`config.mk`:
```
export PLATFORM = ihp-sg13g2
export DESIGN_NAME = regfile_wb_ctrl_flat
export DESIGN_NICKNAME = d
export VERILOG_FILES = /design/src/rtl/regfile_wb_ctrl_pkg.sv /design/src/rtl/regfile_wb_ctrl_if.sv /design/src/rtl/regfile_wb_ctrl_rr_arbiter2.sv /design/src/rtl/regfile_wb_ctrl.sv /design/src/flat_wrapper.sv
export SDC_FILE = /design/constraint.sdc
export NUM_CORES = 1
export LEC_CHECK = 0
export ABC_AREA = 1
export BUFFER_PORTS_ARGS = -buffer_cell sg13g2_buf_4
export CELL_PAD_IN_SITES_DETAIL_PLACEMENT = 1
export CELL_PAD_IN_SITES_GLOBAL_PLACEMENT = 1
export CORE_ASPECT_RATIO = 1.4
export CORE_MARGIN = 25
export CORE_UTILIZATION = 33
export DETAILED_ROUTE_END_ITERATION = 16
export PLACE_DENSITY = 0.8
export SYNTH_ARGS = -nofsm -noshare
export SYNTH_HDL_FRONTEND = slang
export SYNTH_SLANG_ARGS = --single-unit
```
`constraint.sdc`:
```
create_clock -name clk -period 1.4 [get_ports clk]
set_input_delay 0.28 -clock clk [delete_from_list [all_inputs] [get_ports clk]]
set_output_delay 0.28 -clock clk [all_outputs]
set_load 0.01 [all_outputs]
```
`src/rtl/regfile_wb_ctrl_pkg.sv`:
```
// regfile_pkg: register file sizing constants and write-back requester identifiers.
package regfile_pkg;
  localparam int DATA_W = 32;
  localparam int NUM_REGS = 16;
  localparam int ADDR_W = $clog2(NUM_REGS);
  typedef enum logic {REQ_ALU, REQ_LSU} req_id_e;
endpackage

```
`src/rtl/regfile_wb_ctrl_if.sv`:
```
// regfile_wb_ctrl_if: write-back requests, scoreboard/hazard lookups and register file write port.
interface regfile_wb_ctrl_if
  import regfile_pkg::*;
#(
  parameter int N = DATA_W
);
  logic              alu_valid_i;
  logic [ADDR_W-1:0] alu_addr_i;
  logic [N-1:0]      alu_data_i;
  logic              alu_ready_o;
  logic              lsu_valid_i;
  logic [ADDR_W-1:0] lsu_addr_i;
  logic [N-1:0]      lsu_data_i;
  logic              lsu_ready_o;
  logic              reserve_valid_i;
  logic [ADDR_W-1:0] reserve_addr_i;
  logic [ADDR_W-1:0] rd_addr1_i;
  logic [ADDR_W-1:0] rd_addr2_i;
  logic              hazard1_o;
  logic              hazard2_o;
  logic [NUM_REGS-1:0] busy_o;
  logic              wr_enable_o;
  logic [ADDR_W-1:0] wr_addr_o;
  logic [N-1:0]      wr_data_o;
  modport slave (
    input  alu_valid_i, alu_addr_i, alu_data_i, lsu_valid_i, lsu_addr_i, lsu_data_i,
           reserve_valid_i, reserve_addr_i, rd_addr1_i, rd_addr2_i,
    output alu_ready_o, lsu_ready_o, hazard1_o, hazard2_o, busy_o, wr_enable_o, wr_addr_o, wr_data_o
  );
  modport master (
    output alu_valid_i, alu_addr_i, alu_data_i, lsu_valid_i, lsu_addr_i, lsu_data_i,
           reserve_valid_i, reserve_addr_i, rd_addr1_i, rd_addr2_i,
    input  alu_ready_o, lsu_ready_o, hazard1_o, hazard2_o, busy_o, wr_enable_o, wr_addr_o, wr_data_o
  );
endinterface

```
`src/rtl/regfile_wb_ctrl_rr_arbiter2.sv`:
```
// rr_arbiter2: two-way round-robin grant; the pointer names the winner of the next contention.
module rr_arbiter2
  import regfile_pkg::*;
(
  input  logic clk,
  input  logic rst_i,
  input  logic alu_valid,
  input  logic lsu_valid,
  output logic alu_gnt,
  output logic lsu_gnt
);
  req_id_e ptr;
  always_comb begin
    alu_gnt = alu_valid && (!lsu_valid || ptr == REQ_ALU);
    lsu_gnt = lsu_valid && (!alu_valid || ptr == REQ_LSU);
  end
  always_ff @(posedge clk or posedge rst_i) begin
    if (rst_i) ptr <= REQ_ALU;
    else if (alu_gnt) ptr <= REQ_LSU;
    else if (lsu_gnt) ptr <= REQ_ALU;
  end
endmodule

```
`src/rtl/regfile_wb_ctrl.sv`:
```
// regfile_wb_ctrl: arbitrates ALU/LSU onto the register file write port and tracks busy registers.
module regfile_wb_ctrl
  import regfile_pkg::*;
#(
  parameter int N = DATA_W
) (
  input logic clk,
  input logic rst_i,
  regfile_wb_ctrl_if.slave bus
);
  logic alu_gnt, lsu_gnt;
  req_id_e gnt_id;
  logic [ADDR_W-1:0] sel_addr;
  logic [N-1:0] sel_data;
  logic [NUM_REGS-1:0] busy, set_mask, clr_mask;
  logic wr_enable;
  logic [ADDR_W-1:0] wr_addr;
  logic [N-1:0] wr_data;
  rr_arbiter2 u_arb (
    .clk       (clk),
    .rst_i     (rst_i),
    .alu_valid (bus.alu_valid_i),
    .lsu_valid (bus.lsu_valid_i),
    .alu_gnt   (alu_gnt),
    .lsu_gnt   (lsu_gnt)
  );
  always_comb begin
    gnt_id   = lsu_gnt ? REQ_LSU : REQ_ALU;
    sel_addr = gnt_id == REQ_LSU ? bus.lsu_addr_i : bus.alu_addr_i;
    sel_data = gnt_id == REQ_LSU ? bus.lsu_data_i : bus.alu_data_i;
    set_mask = bus.reserve_valid_i ? NUM_REGS'(1) << bus.reserve_addr_i : '0;
    clr_mask = wr_enable ? NUM_REGS'(1) << wr_addr : '0;
  end
  always_ff @(posedge clk or posedge rst_i) begin
    if (rst_i) begin
      wr_enable <= 1'b0;
      wr_addr   <= '0;
      wr_data   <= '0;
      busy      <= '0;
    end else begin
      wr_enable <= alu_gnt || lsu_gnt;
      if (alu_gnt || lsu_gnt) begin
        wr_addr <= sel_addr;
        wr_data <= sel_data;
      end
      // a reservation landing on the same edge as the write beats the clear
      busy <= (busy & ~clr_mask) | set_mask;
    end
  end
  assign bus.alu_ready_o = alu_gnt;
  assign bus.lsu_ready_o = lsu_gnt;
  assign bus.wr_enable_o = wr_enable;
  assign bus.wr_addr_o   = wr_addr;
  assign bus.wr_data_o   = wr_data;
  assign bus.busy_o      = busy;
  assign bus.hazard1_o   = busy[bus.rd_addr1_i];
  assign bus.hazard2_o   = busy[bus.rd_addr2_i];
endmodule

```
`src/flat_wrapper.sv`:
```
// flat-port wrapper written by rule: the top's interface ports become plain ports
module regfile_wb_ctrl_flat import regfile_pkg::*;
#(
  parameter int N = DATA_W
)
  (clk, rst_i, bus_alu_valid_i, bus_alu_addr_i, bus_alu_data_i, bus_lsu_valid_i, bus_lsu_addr_i, bus_lsu_data_i, bus_reserve_valid_i, bus_reserve_addr_i, bus_rd_addr1_i, bus_rd_addr2_i, bus_alu_ready_o, bus_lsu_ready_o, bus_hazard1_o, bus_hazard2_o, bus_busy_o, bus_wr_enable_o, bus_wr_addr_o, bus_wr_data_o);
  regfile_wb_ctrl_if #(.N(N)) bus_i ();
  input logic clk;
  input logic rst_i;
  input wire logic [$bits(bus_i.alu_valid_i)-1:0] bus_alu_valid_i;
  input wire logic [$bits(bus_i.alu_addr_i)-1:0] bus_alu_addr_i;
  input wire logic [$bits(bus_i.alu_data_i)-1:0] bus_alu_data_i;
  input wire logic [$bits(bus_i.lsu_valid_i)-1:0] bus_lsu_valid_i;
  input wire logic [$bits(bus_i.lsu_addr_i)-1:0] bus_lsu_addr_i;
  input wire logic [$bits(bus_i.lsu_data_i)-1:0] bus_lsu_data_i;
  input wire logic [$bits(bus_i.reserve_valid_i)-1:0] bus_reserve_valid_i;
  input wire logic [$bits(bus_i.reserve_addr_i)-1:0] bus_reserve_addr_i;
  input wire logic [$bits(bus_i.rd_addr1_i)-1:0] bus_rd_addr1_i;
  input wire logic [$bits(bus_i.rd_addr2_i)-1:0] bus_rd_addr2_i;
  output wire logic [$bits(bus_i.alu_ready_o)-1:0] bus_alu_ready_o;
  output wire logic [$bits(bus_i.lsu_ready_o)-1:0] bus_lsu_ready_o;
  output wire logic [$bits(bus_i.hazard1_o)-1:0] bus_hazard1_o;
  output wire logic [$bits(bus_i.hazard2_o)-1:0] bus_hazard2_o;
  output wire logic [$bits(bus_i.busy_o)-1:0] bus_busy_o;
  output wire logic [$bits(bus_i.wr_enable_o)-1:0] bus_wr_enable_o;
  output wire logic [$bits(bus_i.wr_addr_o)-1:0] bus_wr_addr_o;
  output wire logic [$bits(bus_i.wr_data_o)-1:0] bus_wr_data_o;
  assign bus_i.alu_valid_i = bus_alu_valid_i;
  assign bus_i.alu_addr_i = bus_alu_addr_i;
  assign bus_i.alu_data_i = bus_alu_data_i;
  assign bus_i.lsu_valid_i = bus_lsu_valid_i;
  assign bus_i.lsu_addr_i = bus_lsu_addr_i;
  assign bus_i.lsu_data_i = bus_lsu_data_i;
  assign bus_i.reserve_valid_i = bus_reserve_valid_i;
  assign bus_i.reserve_addr_i = bus_reserve_addr_i;
  assign bus_i.rd_addr1_i = bus_rd_addr1_i;
  assign bus_i.rd_addr2_i = bus_rd_addr2_i;
  assign bus_alu_ready_o = bus_i.alu_ready_o;
  assign bus_lsu_ready_o = bus_i.lsu_ready_o;
  assign bus_hazard1_o = bus_i.hazard1_o;
  assign bus_hazard2_o = bus_i.hazard2_o;
  assign bus_busy_o = bus_i.busy_o;
  assign bus_wr_enable_o = bus_i.wr_enable_o;
  assign bus_wr_addr_o = bus_i.wr_addr_o;
  assign bus_wr_data_o = bus_i.wr_data_o;
  regfile_wb_ctrl #(.N(N)) u_core (.clk(clk), .rst_i(rst_i), .bus(bus_i));
endmodule
```
==> results of run 1 <==
[registers in the layout, indices dropped and copies added (netlist names)]
name                    flops
u_core.bus.busy_o          16
u_core.bus.wr_addr_o        4
u_core.bus.wr_data_o       32
u_core.bus.wr_enable_o      1
u_core.u_arb.ptr            1
[power by group through the flow]
stage                     Sequential [mW]  Combinational [mW]  Clock (mW)
after floorplan                      2.63               0.432           0
after global placement               2.63                1.15           0
after detailed placement             2.63                1.18           0
after CTS                            2.62                1.18       0.868
after global routing                 2.65                1.28       0.924
final                                2.61                1.15       0.841
[cell type report]
| type | instances | area [um^2] | share of cell area, % |
|---|---|---|---|
| clock buffers | 9 | 212 | 2.69 |
| clock inverters | 2 | 10.9 | 0.138 |
| inverters | 37 | 214 | 2.71 |
| multi-input cells | 260 | 2400 | 30.3 |
| flip-flops and latches | 54 | 2650 | 33.5 |
| repair buffers | 187 | 2420 | 30.6 |
[worst min path at each step]
stage | endpoint | slack, ns | cells after the start
floorplan | u_core.u_arb.ptr$_DFFE_PP0P_ | 0.29 | 2
global placement | u_core.bus.wr_data_o[3]$_DFFE_PP0P_ | 0.29 | 2
detailed placement | u_core.bus.wr_data_o[0]$_DFFE_PP0P_ | 0.29 | 2
CTS | u_core.bus.wr_data_o[26]$_DFFE_PP0P_ | 0.28 | 3
global route | u_core.bus.wr_data_o[23]$_DFFE_PP0P_ | 0.28 | 3
finish | u_core.bus.wr_data_o[25]$_DFFE_PP0P_ | 0.30 | 3
[placed cells by master, fill, tap and decap left out]
master	netlist	routed
sg13g2_nand2_1	34	34
sg13g2_nor2_1	35	35
sg13g2_inv_2	0	1
sg13g2_a21oi_2	29	29
sg13g2_inv_1	35	36
sg13g2_nand2b_1	4	4
sg13g2_nand3_1	73	73
sg13g2_o21ai_1	77	77
sg13g2_inv_4	2	2
sg13g2_nand3b_1	1	1
sg13g2_nor2b_1	2	2
sg13g2_buf_2	4	5
sg13g2_buf_1	12	37
sg13g2_buf_4	0	145
sg13g2_dfrbpq_1	54	54
sg13g2_buf_8	4	9
sg13g2_a21oi_1	5	5
[per-layer routing]
layer	global-route usage (%)	vias up	wire (um)
Metal4	0.303	0	686
Metal3	12.2	70	8190
Metal2	17.6	1467	8450
Metal5	0	-	0
Metal1	-	1662	-
[worst register-to-register path, stage delays in order (launching register included)]
cell	delay [ns]
sg13g2_dfrbpq_1	0.17
sg13g2_inv_1	0.06
sg13g2_a21oi_1	0.09
sg13g2_buf_1	0.20
sg13g2_buf_1	0.21
sg13g2_nor2_1	0.07
sg13g2_o21ai_1	0.10
[logic make-up (layout without fill, tap and decap cells)]
group / after synthesis / in the layout
DFF: 54 / 54
AOI/OAI and AO/OA: 111 / 111
and+or+nand+nor: 149 / 149
buffers and inverters: 57 / 235
==> results.md, run 1 <==
- Run status: completed
- Crit path max-delay family: simple AND/OR/NAND/NOR gates
- Total Die Area: 0.0321 mm^2
- Setup TNS: 0 ns
- Initial core utilization: 34.4%
- Sinks on the clock net: 54
- Required @ worst endpoint: 1.12 ns
- Setup slack, reg-to-reg: 0.38 ns
- GR Util All Layers: 7.38%
- Number of nets in the final layout: 638
- Largest cells by area after synthesis: sg13g2_dfrbpq_1 48%, sg13g2_o21ai_1 13%, sg13g2_nand3_1 12%, sg13g2_a21oi_2 7.7%, sg13g2_nor2_1 4.6%
- Xor/xnor share of the synthesized area: 0%
- Core outline area: 0.0159 mm^2
- Count of max-cap constraint violations: 0
- Number of antenna cells inserted: 0
- Syn. warnings: 1
- Dpl hpwl: 15200 um
- Final setup slack of the worst path: 0.141 ns
- Width of the die: 159 um
- Source of the worst register-to-register timing path: u_core.u_arb.ptr$_DFFE_PP0P_
- Per-cell routed wire length: 31.6 um
- Max Transition Viols Final: 0
- Setup crit start: bus_rd_addr2_i[2]
- Worst-case headroom to the max-slew limit: 88.5%
- Crit path to: bus_hazard2_o
- Fraction of the mapped netlist area in simple logic gates: 22.5%
- Post-synthesis sequential element count: 54
- RSZ-0062 raised after global routing: false
- Total number of vias: 3199
- Number of distinct library cell variants in the gate-level netlist after synthesis: 15
- Count of pins on the block boundary: 146
- Worst Tran Pin Value: 0.288 ns
- Standard cell area after detailed placement: 0.00767 mm^2
- Count of port buffers added during placement: 145
- Most used flip-flop cell after synthesis: sg13g2_dfrbpq_1
- Worst stage delay on the critical path: 0.16 ns
- Share of the core filled with cells in the final layout: 49.6%
- Switching Fraction: 23.6%
- Power Total: 4.60 mW
- CTS tree: done
- Hold Crit Class: in -> reg
- Crit Path Max Fanout: 8
- Non-filler instance count after layout: 549
- Dominant combinational cell family by area after synthesis: simple AND/OR/NAND/NOR gates
- Power density over the cells: 583 mW/mm^2
- Detail Route Antenna Nets: 0
- Hold_sp: bus_lsu_data_i[25]
- Count of mapped cells out of synthesis: 371
- Gates resized, CTS repair: 0
- Destination of the worst register-to-register timing path: u_core.bus.wr_data_o[24]$_DFFE_PP0P_
- Reg clk slew, reported paths: 0.03 ns
- Placed cell count: 538
- DR pass1 iterations: 4
- Cell taking the most area after synthesis: sg13g2_dfrbpq_1
- Fraction of layout instances using a drive strength above 1: 34.8%
- Wire length after detailed routing: 17300 um
- Core Rows: 39
- Worst-case hold slack: 0.295 ns
- Post-synthesis to final-layout area growth: 44.3%
- Layout Cell Area excl Fill: 0.00790 mm^2
- Number of buffers inserted to repair setup after CTS: 0
- Maximum clock path buffer count: 2
- Tapcells inserted: 0
- Via-per-instance ratio: 5.83
- Post-synthesis mux area share: 0%
- Clock network fraction of design power: 18.3%
- Worst skew pair latency: 0.18 ns
- Crit path kind: in -> out
- First-pass GRT wire length: 26000 um
- DRC errors left: 0
- CP endpoint kind: primary output
- 1st-iter DRT viols: 200
- Post-synth top cells: 77 x sg13g2_o21ai_1, 73 x sg13g2_nand3_1, 54 x sg13g2_dfrbpq_1
- Number of global-route vias before repair: 3443
- R2R cell count: 6
- Total congestion overflow after global routing: 0
- Clk_skew: 0.00259 ns
- Filler instances: 1135
- Kind of start point of the critical path: input port
- Int Power: 3.52 mW
- Number of buffers inserted during clock tree synthesis: 9
- Highest attainable clock frequency: 0.794 GHz
- Portion of synthesized cell area occupied by the leading cell type: 48.4%
- Combined buffer and inverter count along the critical path: 3
- H-tree Lvls: 3
- Proportion of power drawn by flip-flops and latches: 56.7%
- Hold-fix buffers at CTS: 0
- Final critical-path required period: 1.26 ns
- Critical Path Slowest Stage Cell: sg13g2_buf_1
- Number of hold violations in the final report: 0
- Cell breakdown of the critical path: buf_4 -> buf_1 -> nor2_1 -> nand3b_1 -> nand3_1 -> nand3_1 -> nand2_1 -> buf_4
- Initial antenna violation count: 0
- Largest net degree at the start of global routing: 9
- Register area share after synthesis: 48.4%
- Number of nets in the synthesized netlist: 460
- Combinational fraction of design power: 25.1%
- Avg Synthesized Cell Area: 14.7 um^2
- Final setup vio count: 0
- Leakage Power: 506 nW
- Peak supply drop: 5.08 mV
- Arrival time of the worst setup path: 0.98 ns
- Portion of the clock cycle consumed by the worst path in the final layout: 89.9%
- CTS root buf: sg13g2_buf_8
- Post-Place Setup Slack: 0.144 ns
- Compound-cell area share of the yosys netlist: 21.3%
- WP depth: 8
- Final estimated routing congestion in global placement: 0.564
- Die boundary height: 202 um
- Sw Pwr: 1.09 mW
- Area of the mapped netlist: 0.00547 mm^2
- Most numerous cell in the Yosys netlist: sg13g2_o21ai_1
- Max-fanout violation count: 0
(Power assumes the default switching activity.)
==> run 2, diff against run 1 <==
--- a/config.mk
+++ b/config.mk
@@ -5,7 +5,6 @@
 export SDC_FILE = /design/constraint.sdc
 export NUM_CORES = 1
 export LEC_CHECK = 0
-export ABC_AREA = 1
 export BUFFER_PORTS_ARGS = -buffer_cell sg13g2_buf_4
 export CELL_PAD_IN_SITES_DETAIL_PLACEMENT = 1
 export CELL_PAD_IN_SITES_GLOBAL_PLACEMENT = 1
@@ -13,7 +12,7 @@
 export CORE_MARGIN = 25
 export CORE_UTILIZATION = 33
 export DETAILED_ROUTE_END_ITERATION = 16
-export PLACE_DENSITY = 0.8
+export PLACE_DENSITY = 0.79
 export SYNTH_ARGS = -nofsm -noshare
 export SYNTH_HDL_FRONTEND = slang
 export SYNTH_SLANG_ARGS = --single-unit
==> results.md, run 2 <==
- Run status: completed
- Portion of synthesized cell area occupied by the leading cell type: 51.6% (+3.2 points)
- CTS tree: done
- RSZ-0062 raised after global routing: false
- Source of the worst register-to-register timing path: u_core.u_arb.ptr$_DFFE_PP0P_
- Most used flip-flop cell after synthesis: sg13g2_dfrbpq_1
- Number of global-route vias before repair: 2825 (-18%)
- Peak supply drop: 10.8 mV (+110%)
- Syn. warnings: 1 (unchanged)
- Non-filler instance count after layout: 460 (-16%)
- Register area share after synthesis: 51.6% (+3.2 points)
- Worst Hold Path Cells: 3 (unchanged)
- Via-per-instance ratio: 5.65 (-3.1%)
- Gates resized, CTS repair: 0 (unchanged)
- Clk_skew: 0.00403 ns (+0.00144 ns)
- Required @ worst endpoint: 1.12 ns (about the same)
- Max-fanout violation count: 0 (unchanged)
- Setup slack, reg-to-reg: 0.42 ns (+0.04 ns)
- Largest register FFs: 32 (unchanged)
- Power density over the cells: 622 mW/mm^2 (+6.7%)
- H-tree Lvls: 3 (unchanged)
- Setup TNS: 0 ns (unchanged)
- Destination of the worst register-to-register timing path: u_core.bus.wr_data_o[2]$_DFFE_PP0P_
- Worst Tran Pin Value: 0.204 ns (-0.0840 ns)
- Total Die Area: 0.0307 mm^2 (-4.5%)
- DR pass1 iterations: 4 (unchanged)
- Final critical-path required period: 1.18 ns (-0.0830 ns)
- Number of nets in the synthesized netlist: 379 (-18%)
- Largest cells by area after synthesis: sg13g2_dfrbpq_1 52%, sg13g2_a221oi_1 10%, sg13g2_inv_1 8.1%, sg13g2_mux4_1 7.4%, sg13g2_nor2_1 5.4%
- Crit path kind: in -> out
- Dpl hpwl: 13600 um (-11%)
- Die boundary height: 198 um (-2.4%)
- Width of the die: 155 um (-2.2%)
- Arrival time of the worst setup path: 0.90 ns (-0.08 ns)
- Placed cell count: 449 (-17%)
- R2R cell count: 5 (-1)
- DRC errors left: 0 (unchanged)
- Post-synthesis to final-layout area growth: 44.6%
- Wire length after detailed routing: 15500 um (-11%)
- Count of max-cap constraint violations: 0 (unchanged)
- Crit path to: bus_hazard1_o
- Avg Synthesized Cell Area: 17.7 um^2 (+20%)
- Largest net degree at the start of global routing: 9 (unchanged)
- Setup crit start: bus_rd_addr1_i[0]
- Initial core utilization: 34.1% (-0.23 points)
- Max Transition Viols Final: 0 (unchanged)
- 1st-iter DRT viols: 149 (-26%)
- Detail Route Antenna Nets: 0 (unchanged)
- Most frequent standard cell in the layout excluding fill and tap cells: sg13g2_buf_4
- Number of buffers inserted to repair setup after CTS: 0 (unchanged)
- Final setup vio count: 0 (unchanged)
- Count of mapped cells out of synthesis: 290 (-22%)
- Fraction of layout instances using a drive strength above 1: 36.7% (+1.9 points)
- Final estimated routing congestion in global placement: 0.571 (+1.1%)
- CP endpoint kind: primary output
- Number of hold violations in the final report: 0 (unchanged)
- Final setup slack of the worst path: 0.224 ns (+0.0830 ns)
- Count of pins on the block boundary: 146 (unchanged)
- CTS root buf: sg13g2_buf_8
- Number of distinct library cell variants in the gate-level netlist after synthesis: 24 (+9)
- Commonest cells after routing, fill and taps aside: 147 x sg13g2_buf_4, 77 x sg13g2_inv_1, 54 x sg13g2_dfrbpq_1
- Post-synth top cells: 76 x sg13g2_inv_1, 54 x sg13g2_dfrbpq_1, 38 x sg13g2_nor2_1
- Kind of start point of the critical path: input port
- Maximum clock path buffer count: 2 (unchanged)
- Tapcells inserted: 0 (unchanged)
- GR Util All Layers: 7.00% (-0.37 points)
- Number of buffers inserted during clock tree synthesis: 9 (unchanged)
- Post-Place Setup Slack: 0.223 ns (+0.0792 ns)
- Most numerous cell in the Yosys netlist: sg13g2_inv_1
- Reg clk slew, reported paths: 0.03 ns (about the same)
- Total congestion overflow after global routing: 0 (unchanged)
- Post-synthesis sequential element count: 54 (unchanged)
- Count of port buffers added during placement: 145 (unchanged)
- Portion of the clock cycle consumed by the worst path in the final layout: 84.0% (-5.9 points)
- Core Rows: 38 (-2.6%)
- Hold-fix buffers at CTS: 0 (unchanged)
- First-pass GRT wire length: 22900 um (-12%)
- Area of the mapped netlist: 0.00513 mm^2 (-6.2%)
- Number of nets in the final layout: 549 (-14%)
- Total number of vias: 2598 (-19%)
- Highest attainable clock frequency: 0.850 GHz (+7.1%)
- Crit Path Max Fanout: 4 (-4)
- Worst-case headroom to the max-slew limit: 91.9% (+3.4 points)
- Number of antenna cells inserted: 0 (unchanged)
- Initial antenna violation count: 0 (unchanged)
- Core outline area: 0.0150 mm^2 (-5.6%)
- Sinks on the clock net: 54 (unchanged)
- Filler instances: 1043 (-8.1%)
- Hold Crit Class: in -> reg
- Per-cell routed wire length: 33.7 um (+6.7%)
- Worst skew pair latency: 0.18 ns (about the same)
- Cell taking the most area after synthesis: sg13g2_dfrbpq_1
- Leakage Power: 486 nW (-3.9%)
[run 2: changes by cell type after synthesis, sizes merged, moves of 10 or more]
cell / previous run / this run
nand3: 73 / 2
o21ai: 77 / 27
inv: 37 / 76
a221oi: 0 / 36
a21oi: 34 / 0
nand2: 34 / 3
mux4: 0 / 10
[run 2: through the flow]
stage               hold slack (ns)  util (%)  area [um^2]  power [mW]
finish                        0.275      49.3         7420        4.61
global route                  0.267      49.3         7420        4.81
CTS                           0.265      49.3         7420        4.66
detailed placement            0.305      47.9         7190        3.79
global placement              0.290      47.9         7190        3.76
floorplan                     0.280         -         5130        3.06
[run 2: worst min path at each step]
stage                                        start                                   end  slack [ns]
2_1_floorplan         u_core.u_arb.ptr$_DFFE_PP0P_          u_core.u_arb.ptr$_DFFE_PP0P_        0.28
3_3_place_gp          u_core.u_arb.ptr$_DFFE_PP0P_          u_core.u_arb.ptr$_DFFE_PP0P_        0.29
3_5_place_dp   u_core.bus.wr_data_o[7]$_DFFE_PP0P_   u_core.bus.wr_data_o[7]$_DFFE_PP0P_        0.30
4_1_cts                         bus_lsu_data_i[13]  u_core.bus.wr_data_o[13]$_DFFE_PP0P_        0.27
5_1_grt                          bus_alu_data_i[4]   u_core.bus.wr_data_o[4]$_DFFE_PP0P_        0.27
6_report                        bus_lsu_data_i[13]  u_core.bus.wr_data_o[13]$_DFFE_PP0P_        0.28
[run 2: worst max-delay path: stages]
cell	delay, ns
sg13g2_buf_4	0.10
sg13g2_mux4_1	0.24
sg13g2_mux4_1	0.19
sg13g2_buf_4	0.08
[run 2: layer usage]
| metal | vias up | global-route usage [%] | routed length [um] |
|---|---|---|---|
| Metal3 | 39 | 10.1 | 6340 |
| Metal5 | - | 0 | 0 |
| Metal1 | 1377 | - | - |
| Metal2 | 1182 | 18.8 | 8920 |
| Metal4 | 0 | 0.0591 | 222 |
[run 2: kinds of logic after synthesis]
kind of cell | after synthesis | synth area share (%)
buffers and inverters | 90 | 13.4
muxes | 13 | 8.60
DFF | 54 | 51.6
and+or+nand+nor | 69 | 11.2
AOI/OAI and AO/OA | 64 | 15.2
[run 2: report_power, final]
group	switching [mW]	internal [mW]
sequential	0.209	2.44
clock	0.374	0.478
combinational	0.453	0.662
total	1.04	3.58
[run 2: cell type report]
type	count	area [um^2]	area share, %
Inverter	76	415	5.60
Timing Repair Buffer	173	2330	31.5
Multi-Input combinational cell	146	1800	24.2
Sequential cell	54	2650	35.7
Clock buffer	9	212	2.86
Clock inverter	2	10.9	0.147
